===== config.mk =====
export PLATFORM = ihp-sg13g2
export DESIGN_NAME = sel_key_toggle
export DESIGN_NICKNAME = d
export VERILOG_FILES = /design/src/rtl/anspwm_pkg.sv /design/src/rtl/sel_key_toggle_debounce.sv /design/src/rtl/sel_key_toggle.sv
export SDC_FILE = /design/constraint.sdc
export NUM_CORES = 1
export LEC_CHECK = 0
export BUFFER_PORTS_ARGS = -buffer_cell sg13g2_buf_2
export CAP_MARGIN = 40
export CORE_MARGIN = 25
export CORE_UTILIZATION = 50
export CTS_BUF_LIST = sg13g2_buf_8
export DETAILED_ROUTE_END_ITERATION = 16
export PLACE_DENSITY = 0.65
export SETUP_SLACK_MARGIN = 0.02
export SYNTH_ARGS = -nofsm -noshare
export SYNTH_HDL_FRONTEND = slang
export SYNTH_HIERARCHICAL = 1
export SYNTH_SLANG_ARGS = --single-unit

===== constraint.sdc =====
create_clock -name clk -period 1.7 [get_ports clk]
set_clock_uncertainty 0.2 [all_clocks]
set_input_delay 0.085 -clock clk [delete_from_list [all_inputs] [get_ports clk]]
set_output_delay 0.085 -clock clk [all_outputs]
set_load 0.01 [all_outputs]

===== src/rtl/anspwm_pkg.sv =====
// Shared constants and types for the LED selector key/auto-toggle logic.
package anspwm_pkg;

  localparam logic SEL_SUM       = 1'b0;
  localparam logic SEL_CONTRIB   = 1'b1;
  localparam logic KEY_PRESSED_N = 1'b0;

  typedef enum logic [1:0] {
    RELEASED,
    PRESS_WAIT,
    PRESSED,
    RELEASE_WAIT
  } key_state_t;

endpackage


===== src/rtl/sel_key_toggle_debounce.sv =====
// Key synchronizer plus debounce FSM.
//
// state        | meaning
// -------------+-------------------------------------------------
// RELEASED     | key stably released, key_level = 0
// PRESS_WAIT   | key seen low, counting stable-low cycles
// PRESSED      | key stably pressed, key_level = 1
// RELEASE_WAIT | key seen high, counting stable-high cycles
//
// press_pulse is decoded from registered state only, so it is high on the
// cycle before the edge that enters PRESSED; the top registers the toggle on
// that same edge.
module key_debounce
  import anspwm_pkg::*;
#(
  parameter int DEBOUNCE_CYCLES = 1_000_000,
  parameter int CNT_W           = 27
) (
  input  logic clk,
  input  logic rst,
  input  logic key_n,
  output logic key_level,
  output logic press_pulse
);

  localparam logic [CNT_W-1:0] DB_LAST = CNT_W'(DEBOUNCE_CYCLES - 1);
  localparam logic [CNT_W-1:0] CNT_ONE = CNT_W'(1);

  logic             sync1_q;
  logic             key_s_q;
  key_state_t       state_q;
  logic [CNT_W-1:0] cnt_q;
  logic             level_q;

  // Two-flop synchronizer; reset to the released level.
  always_ff @(posedge clk) begin
    if (rst) begin
      sync1_q <= 1'b1;
      key_s_q <= 1'b1;
    end else begin
      sync1_q <= key_n;
      key_s_q <= sync1_q;
    end
  end

  logic key_down;
  assign key_down = (key_s_q == KEY_PRESSED_N);

  // Debounce FSM with terminal-count compare on the stability counter.
  always_ff @(posedge clk) begin
    if (rst) begin
      state_q <= RELEASED;
      cnt_q   <= '0;
      level_q <= 1'b0;
    end else begin
      unique case (state_q)
        RELEASED: begin
          if (key_down) begin
            state_q <= PRESS_WAIT;
            cnt_q   <= CNT_ONE;
          end
        end
        PRESS_WAIT: begin
          if (!key_down) begin
            state_q <= RELEASED;
            cnt_q   <= '0;
          end else if (cnt_q == DB_LAST) begin
            state_q <= PRESSED;
            level_q <= 1'b1;
            cnt_q   <= '0;
          end else begin
            cnt_q <= cnt_q + CNT_ONE;
          end
        end
        PRESSED: begin
          if (!key_down) begin
            state_q <= RELEASE_WAIT;
            cnt_q   <= CNT_ONE;
          end
        end
        RELEASE_WAIT: begin
          if (key_down) begin
            state_q <= PRESSED;
            cnt_q   <= '0;
          end else if (cnt_q == DB_LAST) begin
            state_q <= RELEASED;
            level_q <= 1'b0;
            cnt_q   <= '0;
          end else begin
            cnt_q <= cnt_q + CNT_ONE;
          end
        end
        default: begin
          state_q <= RELEASED;
          cnt_q   <= '0;
        end
      endcase
    end
  end

  assign press_pulse = (state_q == PRESS_WAIT) && key_down && (cnt_q == DB_LAST);
  assign key_level   = level_q;

endmodule


===== src/rtl/sel_key_toggle.sv =====
// Selector toggle for the LED display: debounced key press or periodic
// auto expiry flips sel; sel_changed pulses on every flip.
module sel_key_toggle
  import anspwm_pkg::*;
#(
  parameter int DEBOUNCE_CYCLES = 1_000_000,
  parameter int AUTO_CYCLES     = 100_000_000,
  parameter int CNT_W           = 27
) (
  input  logic clk,
  input  logic rst,
  input  logic key_n,
  input  logic auto_en,
  output logic sel,
  output logic sel_changed,
  output logic key_level
);

  localparam bit               AUTO_OK   = (AUTO_CYCLES > 0);
  localparam int               AUTO_LAST = AUTO_OK ? AUTO_CYCLES - 1 : 0;
  localparam logic [CNT_W-1:0] AUTO_TC   = CNT_W'(AUTO_LAST);
  localparam logic [CNT_W-1:0] CNT_ONE   = CNT_W'(1);

  logic             press_pulse;
  logic             sel_q;
  logic             chg_q;
  logic [CNT_W-1:0] auto_q;

  key_debounce #(
    .DEBOUNCE_CYCLES(DEBOUNCE_CYCLES),
    .CNT_W          (CNT_W)
  ) u_debounce (
    .clk        (clk),
    .rst        (rst),
    .key_n      (key_n),
    .key_level  (key_level),
    .press_pulse(press_pulse)
  );

  logic auto_act;
  logic auto_exp;
  logic toggle;

  assign auto_act = auto_en && AUTO_OK;
  assign auto_exp = auto_act && (auto_q == AUTO_TC);
  assign toggle   = press_pulse || auto_exp;

  // Selector register, change pulse and auto-period counter.
  always_ff @(posedge clk) begin
    if (rst) begin
      sel_q  <= SEL_SUM;
      chg_q  <= 1'b0;
      auto_q <= '0;
    end else begin
      chg_q <= toggle;
      if (toggle) sel_q <= ~sel_q;
      if (!auto_act || toggle) auto_q <= '0;
      else                     auto_q <= auto_q + CNT_ONE;
    end
  end

  assign sel         = sel_q;
  assign sel_changed = chg_q;

endmodule


# Word-level counts from Yosys, hierarchy flattened
# Index checks and enable logic that the tools add are counted.
[totals]
ram_bits = 0
output_inout_bits = 3
reg_bits = 61
romBits = 0
n_memories = 0
latchBits = 0
[op_classes]
n_eq_ne = 13
n_div = 0
shift = 0
n_mul = 0
order_cmp = 0
reduce_logical = 12
muxes = 18
n_addsub = 2
bitwise_logic = 2
[op_table]
columns = ["op", "n"]
rows = [
  ["$mux 27", 5],
  ["$pmux 27 s4", 1],
  ["$add 27x1->27 const B", 2],
  ["$eq 27x20->1 const B", 1],
  ["$eq 27x27->1 const B", 1],
  ["$mux 2", 6],
  ["$ne 2x1->1 const B", 4],
  ["$pmux 2 s4", 1],
  ["$reduce_and 5->1", 1],
  ["$eq 2x2->1 const B", 2],
  ["$mux 1", 4],
  ["$ne 2x2->1 const B", 2],
  ["$reduce_and 4->1", 1],
  ["$logic_and 1x1->1", 3],
  ["$ne 3x1->1 const B", 1],
  ["$ne 3x3->1 const B", 1],
  ["$eq 2x1->1 const B", 1],
  ["$logic_not 2->1", 1],
  ["$logic_or 1x1->1", 2],
  ["$not 1->1", 2],
  ["$pmux 1 s2", 1],
  ["$reduce_and 2->1", 1],
  ["$reduce_bool 2->1", 1],
  ["$reduce_or 2->1", 1],
  ["$logic_not 1->1", 1],
]

# Longest topological paths before layout
# Gate-level depths: netlist of run 1.
[depth]
ltp_word = 6
mapped_depth = 10

# Modules after synthesis
# The synthesis of run 1 kept the hierarchy.
[modules_own_cells]
columns = ["mod", "instances", "area_per_inst_um2", "seq_area_each_um2", "cells_per_inst"]
rows = [
  ["key_debounce", 1, 3236.7, 1567.6, 199],
  ["sel_key_toggle", 1, 2607.3, 1420.7, 142],
]

# Worst setup path after synthesis of run 1
# OpenSTA, ideal clock, no wires.
[synth_path]
path_type = "flip-flop to flip-flop"
startpoint = "register u_debounce.cnt_q[1]"
endpoint = "register auto_q[24]"
path_slack_ps = 153
stages_incl_launch_ff = 11
arrival_time_ps = 1229
required_time_ps = 1382
cell_sequence = "dfrbpq_1 nand4_1 buf_2 nor3_1 nand4_1 nor3_1 nor2_1 nand3_1 buf_8 buf_8 nor2_1"
[synth_between]
elab_chain_len = 5
[synth_rtl]
columns = ["item", "line_no", "text"]
rows = [
  ["start: declaration", "sel_key_toggle_debounce.sv:32", "logic [CNT_W-1:0] cnt_q;"],
  ["start signal: assignment", "sel_key_toggle_debounce.sv:72", "cnt_q <= cnt_q + CNT_ONE;"],
  ["start signal: assignment", "sel_key_toggle_debounce.sv:90", "cnt_q <= cnt_q + CNT_ONE;"],
  ["$eq 27x20->1", "sel_key_toggle_debounce.sv:101", "assign press_pulse = (state_q == PRESS_WAIT) && key_down && (cnt_q == DB_LAST);"],
  ["$logic_and 1x1->1", "sel_key_toggle_debounce.sv:101", ""],
  ["via press_pulse", "sel_key_toggle.sv:24", "logic press_pulse;"],
  ["$logic_or 1x1->1", "sel_key_toggle.sv:46", "assign toggle = press_pulse || auto_exp;"],
  ["$logic_or 1x1->1", "sel_key_toggle.sv:57", "if (!auto_act || toggle) auto_q <= '0;"],
  ["$reduce_or 2->1 (no source line)", "n/a", ""],
  ["end signal: assignment", "sel_key_toggle.sv:58", "else auto_q <= auto_q + CNT_ONE;"],
  ["end: declaration", "sel_key_toggle.sv:27", "logic [CNT_W-1:0] auto_q;"],
]
# The timed path passes the listed nets, and every way through them passes these cells.
# A chain may end at the register's enable or synchronous reset.

# Worst setup path in the final report of run 1
[layout_path]
startpoint = "register u_debounce.cnt_q[11]"
endpoint = "register auto_q[26]"
# The elaborated chain is that of the path after synthesis.

==> results of run 1 <==
==> worst reg2reg max path: stages (launching register included) <==
cell,delay [ns]
dfrbpq_1,0.21
nor4_2,0.17
and4_2,0.23
nand4_1,0.16
nor3_2,0.13
nor2_1,0.07
nand3_1,0.10
buf_4,0.15
nor2_1,0.05
==> worst max path at each step <==
stage	slack, ns	cells after the start	endpoint	start
after floorplan	0.15	10	auto_q[24]$_SDFF_PP0_	u_debounce/cnt_q[1]$_SDFFE_PP0P_
after global placement	0.05	8	auto_q[15]$_SDFF_PP0_	u_debounce/cnt_q[18]$_SDFFE_PP0P_
after detailed placement	0.03	8	auto_q[26]$_SDFF_PP0_	u_debounce/cnt_q[11]$_SDFFE_PP0P_
after CTS	0.02	8	auto_q[26]$_SDFF_PP0_	u_debounce/cnt_q[11]$_SDFFE_PP0P_
after global routing	0.02	8	auto_q[4]$_SDFF_PP0_	u_debounce/cnt_q[11]$_SDFFE_PP0P_
final	0.13	8	auto_q[26]$_SDFF_PP0_	u_debounce/cnt_q[11]$_SDFFE_PP0P_
==> what timing repair did <==
item                       CTS  global route
hold buffers                 3             0
setup endpoints to repair    0            29
setup buffers                0             4
gates resized for setup      0            13
hold endpoints to repair     6             0
==> kinds of logic (layout without fill, tap and decap cells) <==
logic type,Yosys count,after routing
other,2,61
muxes,1,1
buffers and inverters,20,75
xor gates and xnor gates,46,46
DFF,61,61
AOI/OAI and AO/OA,20,20
and+or+nand+nor,191,191
==> final cells by class <==
| type | instances | area (um^2) | share of cell area, % |
|---|---|---|---|
| clock inverter | 3 | 16.3 | 0.233 |
| sequential | 61 | 2990 | 42.7 |
| inverter | 9 | 49.0 | 0.699 |
| timing repair buffer | 46 | 396 | 5.65 |
| multi-input combinational | 258 | 2710 | 38.6 |
| clock buffer | 17 | 401 | 5.72 |
| tie | 61 | 443 | 6.32 |
==> layout by cell type, fill, tap and decap left out, types with 10 or more instances in the layout <==
cell type  Yosys  layout
a21oi_1       10      10
buf_1          4      30
buf_2          4      11
buf_8          3      17
dfrbpq_1      61      58
inv_1          9      12
nand2_1       16      16
nand3_1       29      29
nand4_1       26      26
nor2_1        59      59
tiehi          2      61
xnor2_1       15      15
xor2_1        31      31
==> per-layer routing <==
layer   part of all wire, %  track usage [%]  vias to the layer above  wire length (um)
Metal1                    -                -                     1400                 -
Metal2                   59             14.9                     1076              5190
Metal3                   39             7.78                       36              3420
Metal4                  2.2                0                        2               193
Metal5                 0.15                0                        -                13
==> power by group <==
part | total, mW | internal (mW) | switching [mW]
clock network | 1.14 | 0.730 | 0.408
registers | 1.96 | 1.95 | 0.00614
logic | 0.0729 | 0.0232 | 0.0496
total | 3.17 | 2.71 | 0.464
==> sequential cells by signal, indices dropped and copies added (netlist names) <==
name,cells
u_debounce/sync1_q,1
u_debounce/state_q,2
u_debounce/key_level,1
u_debounce/key_s_q,1
u_debounce/cnt_q,27
auto_q,27
sel,1
sel_changed,1
==> flow_summary.yaml, run 1 <==
status:
  status: "finished with violations"
  violations: "max-fanout violations"
sta:
  finalSetupViolCount: 0
  period_minus_slack_ns: 1.57
  setup_slack_ns: 0.133
  slew_viol_final: 0
  fin_crit_sh_pct: 92.2
  slew_headroom_pct: 86.4
  fin_setup_tns_ns: 0
  worst_slew_pin_slew_ns: 0.342
  finalHoldViolations: 0
  rsz0062_at_grt: "false"
  whs_ns: 0.0852
  fmax_mhz: 638
  drv_fanout: 1
floorplanning:
  taps: 0
  rows: 28
  die_h_um: 158
  core_area_um2: 11400
  initial_core_util_pct: 51.4
  ios: 7
  dieArea_um2: 25000
  die_x_um: 158
clock_tree:
  cts_root_buf: "buf_8"
  clock_sink_count: 61
  cts_tree: "built"
  clk_pin_slew_ns: 0.03
  clk_latency_ns: 0.23
  numCtsBuffers: 17
  cts_buffer_depth: 2
  htree_levels: 4
synthesis:
  synthTopCellsByCount: "dfrbpq_1, nor2_1, xor2_1, nand3_1, nand4_1"
  synth_top_area_share_pct: 51.1
  synth_area_leaders: "dfrbpq_1, xor2_1, nor2_1"
  synth_flop_cell: "dfrbpq_1"
  synth_area_um2: 5840
  synthMuxAreaShare_pct: 0.310
  syn_avg_cell_area_um2: 17.1
  yosys.area_share.xor_xnor_pct: 11.4
  postSynthCellCount: 341
  synth_warnings: 4
  synth.most_common_cell: "dfrbpq_1"
  synth_comb_area_leader: "simple AND/OR/NAND/NOR gates"
  synth_top_area_cell: "dfrbpq_1"
  synth_cell_types: 33
  synth_compound_area_share_pct: 3.51
  ys_seq_area_share_pct: 51.1
  yosys.area_share.simple_pct: 30.2
  ys_ff_latch: 61
critical_path:
  reg2reg_depth: 8
  crit_top_cell: "nor2_1"
  worstReg2RegEnd: "auto_q[26]$_SDFF_PP0_"
  crit_buf_inv: 1
  critPathCaptureType: "flip-flop"
  required_ns: 1.61
  cp.arrival_ns: 1.48
  r2r_slack_ns: 0.13
  crit_family: "simple AND/OR/NAND/NOR gates"
  crit_path_top_delay_cell: "and4_2"
  worstPathCellList: "nor4_2 -> and4_2 -> nand4_1 -> nor3_2 -> nor2_1 -> nand3_1 -> buf_4 -> nor2_1"
  worstSetupPathType: "flip-flop to flip-flop"
  worstReg2RegStart: "u_debounce/cnt_q[11]$_SDFFE_PP0P_"
  critical_path.max_fanout: 8
  max_stage_delay_ns: 0.23
  startpoint_type: "flip-flop"
layout:
  diodes: 0
  drive_gt1_share_pct: 10.8
  nets: 458
  utilization_pct: 61.6
  area_growth_pct: 19.9
  finalNonFillerCells: 455
  fin_area_um2: 7010
  nFillCells: 598
placement:
  dp.cells: 428
  io_buffer_count: 6
  place.gp.congestion: 0.435
  dp_slack_ns: 0.0329
  detailed_place_hpwl_mm: 6.48
  post_dp_cell_area_um2: 6440
worst_hold_path:
  min_path_cells: 1
  hold_path_class: "flip-flop to flip-flop"
  min_to: "u_debounce/key_s_q$_SDFF_PP1_"
  min_from: "u_debounce/sync1_q$_SDFF_PP1_"
route:
  remaining_drc_errors: 0
  viasPerCell: 5.53
  ant_nets: 0
  drt_iter0_drc: 161
  vias: 2514
  routed_wl_mm: 8.82
  routedWlPerCell_um: 19.4
  drtPass1Iterations: 4
flow_run:
  maxCapViolCount: 0
power:
  power.total_mw: 3.17
  p_leak_nw: 302
  vdd_drop_max_mv: 3.46
  cellPowerDensity_nw_per_um2: 453
global_route:
  grt_max_degree: 17
  antenna_found_initial: 0
  grt_overflow: 0
  grt_pass1_vias: 2544
  grt_usage_pct: 5.47
  grt_pass1_wl_mm: 15.0
Note: power is estimated with default switching activity, not from simulation.
==> run 2: changes to the inputs <==
--- a/config.mk
+++ b/config.mk
@@ -5,14 +5,16 @@
 export SDC_FILE = /design/constraint.sdc
 export NUM_CORES = 1
 export LEC_CHECK = 0
+export ABC_AREA = 1
 export BUFFER_PORTS_ARGS = -buffer_cell sg13g2_buf_2
 export CAP_MARGIN = 40
 export CORE_MARGIN = 25
 export CORE_UTILIZATION = 50
 export CTS_BUF_LIST = sg13g2_buf_8
 export DETAILED_ROUTE_END_ITERATION = 16
-export PLACE_DENSITY = 0.65
+export PLACE_DENSITY = 0.66
 export SETUP_SLACK_MARGIN = 0.02
+export SLEW_MARGIN = 40
 export SYNTH_ARGS = -nofsm -noshare
 export SYNTH_HDL_FRONTEND = slang
 export SYNTH_HIERARCHICAL = 1
==> run 2 against run 1 <==
  * The flow finishes with violations (max-fanout violations, negative setup slack)
  * Utilization rose by 8.8 points
  * Non-clock buffer count up 73
  * Global-route usage is 0.30 points higher
  * Combinational power increased by 8.8%
  * Via count increased by 14%
  * Maximum frequency decreased by 22%
  * First-iteration DRC count fell by 20%
  * Largest power group unchanged
==> flow_summary.yaml, run 2 <==
synthesis:
  synth_top_area_cell: "dfrbpq_1"
  ys_seq_area_share_pct: 54.0
  synth_flop_cell: "dfrbpq_1"
  synth_cell_types: 27
  synth.most_common_cell: "dfrbpq_1"
  synth_warnings: 4
  synth_area_leaders: "dfrbpq_1, nor2_1, nand2_1"
  postSynthCellCount: 367
  synth_top_area_share_pct: 54.0
  ys_ff_latch: 61
  syn_avg_cell_area_um2: 15.1
  synth_area_um2: 5530
  synthTopCellsByCount: "dfrbpq_1, inv_1, nor2_1, nand2_1, nor3_1"
sta:
  finalHoldViolations: 0
  drv_fanout: 1
  fmax_mhz: 500
  setup_slack_ns: -0.302
  rsz0062_at_grt: "true"
  worst_slew_pin_slew_ns: 0.219
  finalSetupViolCount: 35
  slew_headroom_pct: 91.3
  fin_crit_sh_pct: 118
  slew_viol_final: 0
  period_minus_slack_ns: 2.00
power:
  power.total_mw: 3.17
  p_leak_nw: 231
  cellPowerDensity_nw_per_um2: 421
  vdd_drop_max_mv: 4.06
floorplanning:
  initial_core_util_pct: 51.8
  ios: 7
  rows: 27
  core_area_um2: 10700
  dieArea_um2: 24100
  die_h_um: 155
  die_x_um: 155
  taps: 0
layout:
  layout_common_cells: "buf_1, tiehi, dfrbpq_1"
  nFillCells: 534
  multi_input_area_um2: 2290
  diodes: 0
  nets: 562
  top_regs: "auto_q: 27 flops, u_debounce/cnt_q: 27 flops, u_debounce/state_q: 2 flops"
  finalNonFillerCells: 559
  utilization_pct: 70.4
  regArea_um2: 3000
  final_common_cell: "buf_1"
  drive_gt1_share_pct: 18.1
  area_growth_pct: 35.8
critical_path:
  critPathCapture: "auto_q[26]$_SDFF_PP0_"
  startpoint_type: "flip-flop"
  reg2reg_depth: 14
  critical_path.max_fanout: 4
  critPathCaptureType: "flip-flop"
  cp.arrival_ns: 1.91
  crit_path_start: "auto_q[2]$_SDFF_PP0_"
  required_ns: 1.60
  worstSetupPathType: "flip-flop to flip-flop"
  worstReg2RegEnd: "auto_q[26]$_SDFF_PP0_"
  r2r_slack_ns: -0.30
  worstReg2RegStart: "auto_q[2]$_SDFF_PP0_"
clock_tree:
  cts_tree: "built"
  clk_latency_ns: 0.22
  numCtsBuffers: 17
  clk_pin_slew_ns: 0.03
  htree_levels: 4
  cts_buffer_depth: 2
  cts_root_buf: "buf_8"
  clock_sink_count: 61
placement:
  detailed_place_hpwl_mm: 6.71
  dp.cells: 505
  io_buffer_count: 6
  place.gp.congestion: 0.456
  dp_slack_ns: -0.297
route:
  vias: 2860
  remaining_drc_errors: 0
  drtPass1Iterations: 4
  ant_nets: 0
  routedWlPerCell_um: 17.0
  wl_metal4_um: 337
  metal3_length_mm: 3.90
  viasPerCell: 5.12
  routed_wl_mm: 9.50
  drt_iter0_drc: 129
  wl_metal2_mm: 5.26
global_route:
  grt_usage_pct: 5.77
  grt_pass1_vias: 2892
  antenna_found_initial: 0
  grt_overflow: 0
  grt_pass1_wl_mm: 16.0
  grt_max_degree: 17
flow_run:
  maxCapViolCount: 0
status:
  status: "finished with violations"
  violations: "max-fanout violations, negative setup slack"
worst_hold_path:
  hold_path_class: "flip-flop to flip-flop"
## run 2: kinds of logic (layout without fill, tap and decap cells)
group | Yosys count | count (layout) | synth area share [%]
and+or+nand+nor | 201 | 201 | 31.8
DFF | 61 | 61 | 54.0
xor gates and xnor gates | 1 | 1 | 0.262
AOI/OAI and AO/OA | 36 | 36 | 6.75
buffers and inverters | 66 | 199 | 6.95
other | 2 | 61 | 0.262
## run 2: power by group
part	switching, mW	internal [mW]	total, mW
clock network	0.406	0.730	1.14
registers	0.00216	1.95	1.95
logic	0.0540	0.0253	0.0793
total	0.462	2.70	3.17
## run 2: how the worst min path moves through the flow
stage	start	to	slack [ns]	cells past startpoint
floorplan	rst	sel_changed$_SDFF_PP0_	-0.06	1
global placement	key_n	u_debounce/sync1_q$_SDFF_PP1_	0.05	2
detailed placement	key_n	u_debounce/sync1_q$_SDFF_PP1_	0.06	2
CTS	u_debounce/sync1_q$_SDFF_PP1_	u_debounce/key_s_q$_SDFF_PP1_	0.07	1
global route	u_debounce/sync1_q$_SDFF_PP1_	u_debounce/key_s_q$_SDFF_PP1_	0.08	1
finish	u_debounce/sync1_q$_SDFF_PP1_	u_debounce/key_s_q$_SDFF_PP1_	0.07	1
## run 2: final cells by class
class                           count  area share, %
Tie cell                           61           5.89
Sequential cell                    61           39.9
Clock inverter                      3          0.217
Inverter                           60           4.85
Multi-Input combinational cell    238           30.5
Timing Repair Buffer              119           13.3
Clock buffer                       17           5.34
## run 2: critical path: stages (launching register included)
cell and delay (ns):
dfrbpq_2 0.21, inv_8 0.03, nor3_2 0.09, nand4_1 0.16, nor3_2 0.11, nand4_1 0.11, buf_2 0.11, nor3_2 0.08
nand3_1 0.12, nor3_2 0.10, nand3_1 0.14, nor3_2 0.14, nand3_1 0.15, nand2b_2 0.05, nor2b_2 0.09
## run 2: metrics by stage
stage	TNS, ns	hold WS [ns]	instance area, um^2
after CTS	-3.25	0.0714	7420
after global placement	-5.50	0.0490	6570
after global routing	-8.52	0.0812	7510
final	-2.53	0.0664	7510
after floorplan	-1.83	-0.0623	5970
after detailed placement	-5.12	0.0615	6570
## run 2: metal layers
layer   vias to the layer above  global-route usage [%]  part of all wire [%]
Metal5                        -                       0                     0
Metal4                        0                       0                   3.5
Metal3                       63                    8.96                    41
Metal2                     1221                    14.8                    55
Metal1                     1576                       -                     -
## run 2: timing repair
action	in CTS	in global routing
gates resized for setup	31	29
gates cloned	0	0
pin swaps	14	16
setup buffers	48	15
endpoints found under the setup margin	37	50
hold buffers	3	0
endpoints found under the hold margin	6	0
==> run 3: changes to the inputs <==
--- a/config.mk
+++ b/config.mk
@@ -5,14 +5,13 @@
 export SDC_FILE = /design/constraint.sdc
 export NUM_CORES = 1
 export LEC_CHECK = 0
-export ABC_AREA = 1
 export BUFFER_PORTS_ARGS = -buffer_cell sg13g2_buf_2
 export CAP_MARGIN = 40
 export CORE_MARGIN = 25
 export CORE_UTILIZATION = 50
 export CTS_BUF_LIST = sg13g2_buf_8
 export DETAILED_ROUTE_END_ITERATION = 16
-export PLACE_DENSITY = 0.66
+export PLACE_DENSITY = 0.65
 export SETUP_SLACK_MARGIN = 0.02
 export SLEW_MARGIN = 40
 export SYNTH_ARGS = -nofsm -noshare
==> constraint.sdc (replaced) <==
create_clock -name clk -period 1.85 [get_ports clk]
set_clock_uncertainty 0.2 [all_clocks]
set_input_delay 0.0925 -clock clk [delete_from_list [all_inputs] [get_ports clk]]
set_output_delay 0.0925 -clock clk [all_outputs]
set_load 0.01 [all_outputs]
==> run 3 against run 2 <==
  * Clock power shrank 9%
  * Worst hold slack gained 0.031 ns
  * The flow finishes with violations (max-fanout violations)
  * Utilization decreased by 10 points
  * Critical endpoint is now u_debounce/cnt_q[12]$_SDFFE_PP0P_
  * Clock-buffer cell count unchanged
==> flow_summary.yaml, run 3 (synthesis gave the netlist of run 1 again) <==
clock_tree:
  cts_buffer_depth: 2
  clk_pin_slew_ns: 0.03
  clock_sink_count: 61
  htree_levels: 4
  cts_root_buf: "buf_8"
  cts_tree: "built"
  numCtsBuffers: 17
  clk_latency_ns: 0.23
global_route:
  grt_overflow: 0
  grt_pass1_vias: 2507
  grt_max_degree: 17
  grt_pass1_wl_mm: 14.5
  antenna_found_initial: 0
  grt_usage_pct: 5.15
layout:
  finalNonFillerCells: 442
  layout_common_cells: "dfrbpq_1, tiehi, nor2_1"
  nets: 445
  top_regs: "auto_q: 27 flops, u_debounce/cnt_q: 27 flops, u_debounce/state_q: 2 flops"
  fin_area_um2: 6840
  diodes: 0
  area_growth_pct: 17.1
  drive_gt1_share_pct: 8.14
  nFillCells: 630
sta:
  whs_ns: 0.0970
  period_minus_slack_ns: 1.66
  worst_slew_pin_slew_ns: 0.433
  setup_slack_ns: 0.194
  drv_fanout: 1
  slew_viol_final: 0
  finalHoldViolations: 0
  fin_setup_tns_ns: 0
  finalSetupViolCount: 0
  fin_crit_sh_pct: 89.5
  slew_headroom_pct: 82.7
  rsz0062_at_grt: "false"
  fmax_mhz: 604
route:
  drtPass1Iterations: 4
  remaining_drc_errors: 0
  routed_wl_mm: 8.50
  vias: 2521
  drt_iter0_drc: 141
  wl_metal2_mm: 4.90
  wl_metal4_um: 219
  metal3_length_mm: 3.38
  ant_nets: 0
  routedWlPerCell_um: 19.2
  viasPerCell: 5.70
critical_path:
  critPathCaptureType: "flip-flop"
  crit_path_top_delay_cell: "xnor2_1"
  cp.arrival_ns: 1.56
  required_ns: 1.75
  critical_path.max_fanout: 8
  worstSetupPathType: "flip-flop to flip-flop"
  startpoint_type: "flip-flop"
  max_stage_delay_ns: 0.34
  worstPathCellList: "xnor2_1 -> nand2_1 -> a21o_1 -> buf_1 -> nor2_1"
floorplanning:
  die_x_um: 158
  ios: 7
  core_area_um2: 11400
  rows: 28
  die_h_um: 158
  initial_core_util_pct: 51.4
  dieArea_um2: 25000
  taps: 0
placement:
  io_buffer_count: 6
  post_dp_cell_area_um2: 6360
  dp_slack_ns: 0.147
  detailed_place_hpwl_mm: 6.31
  place.gp.congestion: 0.435
  dp.cells: 417
power:
  pwr-share-seq_pct: 62.0
  p_int_mw: 2.48
  vdd_drop_max_mv: 3.20
  pwr-share-comb_pct: 2.2
  swShare_pct: 14.4
  switchingPower_mw: 0.416
  clock_power_share_pct: 35.7
  cellPowerDensity_nw_per_um2: 424
  p_leak_nw: 305
worst_hold_path:
  hold_path_class: "flip-flop to flip-flop"
flow_run:
  maxCapViolCount: 0
status:
  violations: "max-fanout violations"
  status: "finished with violations"
run 3: cell types whose count changed in the layout (fill, tap and decap cells not counted), sizes merged, moves of 8 or more:
cell    change
buf        -86
inv        -51
nor3       -37
nand2      -32
xor2       +31
nand3      +15
nand4      +15
xnor2      +14
o21ai       -9
a221oi      -8
run 3: power groups by stage:
| stage | sequential [mW] | clock, mW | combinational [mW] |
|---|---|---|---|
| after global placement | 1.81 | 0 | 0.0590 |
| after CTS | 1.80 | 1.07 | 0.0634 |
| after detailed placement | 1.82 | 0 | 0.0592 |
| final | 1.80 | 1.04 | 0.0649 |
| after global routing | 1.80 | 1.12 | 0.0749 |
| after floorplan | 1.81 | 0 | 0.0488 |
run 3: worst paths after layout:
check                           startpoint                                 to  slack, ns  depth (start not counted)
max reg2reg  u_debounce/key_s_q$_SDFF_PP1_  u_debounce/cnt_q[12]$_SDFFE_PP0P_       0.19                          5
max          u_debounce/key_s_q$_SDFF_PP1_  u_debounce/cnt_q[12]$_SDFFE_PP0P_       0.19                          5
min reg2reg  u_debounce/sync1_q$_SDFF_PP1_      u_debounce/key_s_q$_SDFF_PP1_        0.1                          1
min          u_debounce/sync1_q$_SDFF_PP1_      u_debounce/key_s_q$_SDFF_PP1_        0.1                          1
run 3: worst max-delay path, delay by kind of cell, from the launching register on:
| kind | cells | cell delay (ns) |
|---|---|---|
| compound gates | 1 | 0.21 |
| xor+xnor | 1 | 0.34 |
| buf+inv | 1 | 0.18 |
| flops | 1 | 0.26 |
| simple gates | 2 | 0.35 |
run 3: per-stage QoR:
step	power, mW	utilization, %
floorplan	1.86	-
global placement	1.87	55.9
detailed placement	1.87	55.9
CTS	2.93	59.9
global route	3.00	60.1
finish	2.90	60.1
run 3: layer usage:
metal	up-vias	track usage (%)	part of all wire (%)
Metal4	0	0	2.6
Metal1	1370	-	-
Metal3	39	7.31	40
Metal5	-	0	0
Metal2	1112	14.1	58
run 3: layout make-up:
class / count / area [um^2] / area share, %
multi-input cells: 258 / 2660 / 38.9
clock inverters: 3 / 16.3 / 0.239
clock buffers: 17 / 401 / 5.86
tie cells: 61 / 443 / 6.47
repair buffers: 33 / 283 / 4.14
flip-flops and latches: 61 / 2990 / 43.7
inverters: 9 / 49.0 / 0.716
run 3: what timing repair did:
item                                   CTS  global route
setup endpoints to repair                0            25
setup buffers                            0             2
gates resized for setup                  0             1
hold buffers                             3             0
endpoints found under the hold margin    8             0
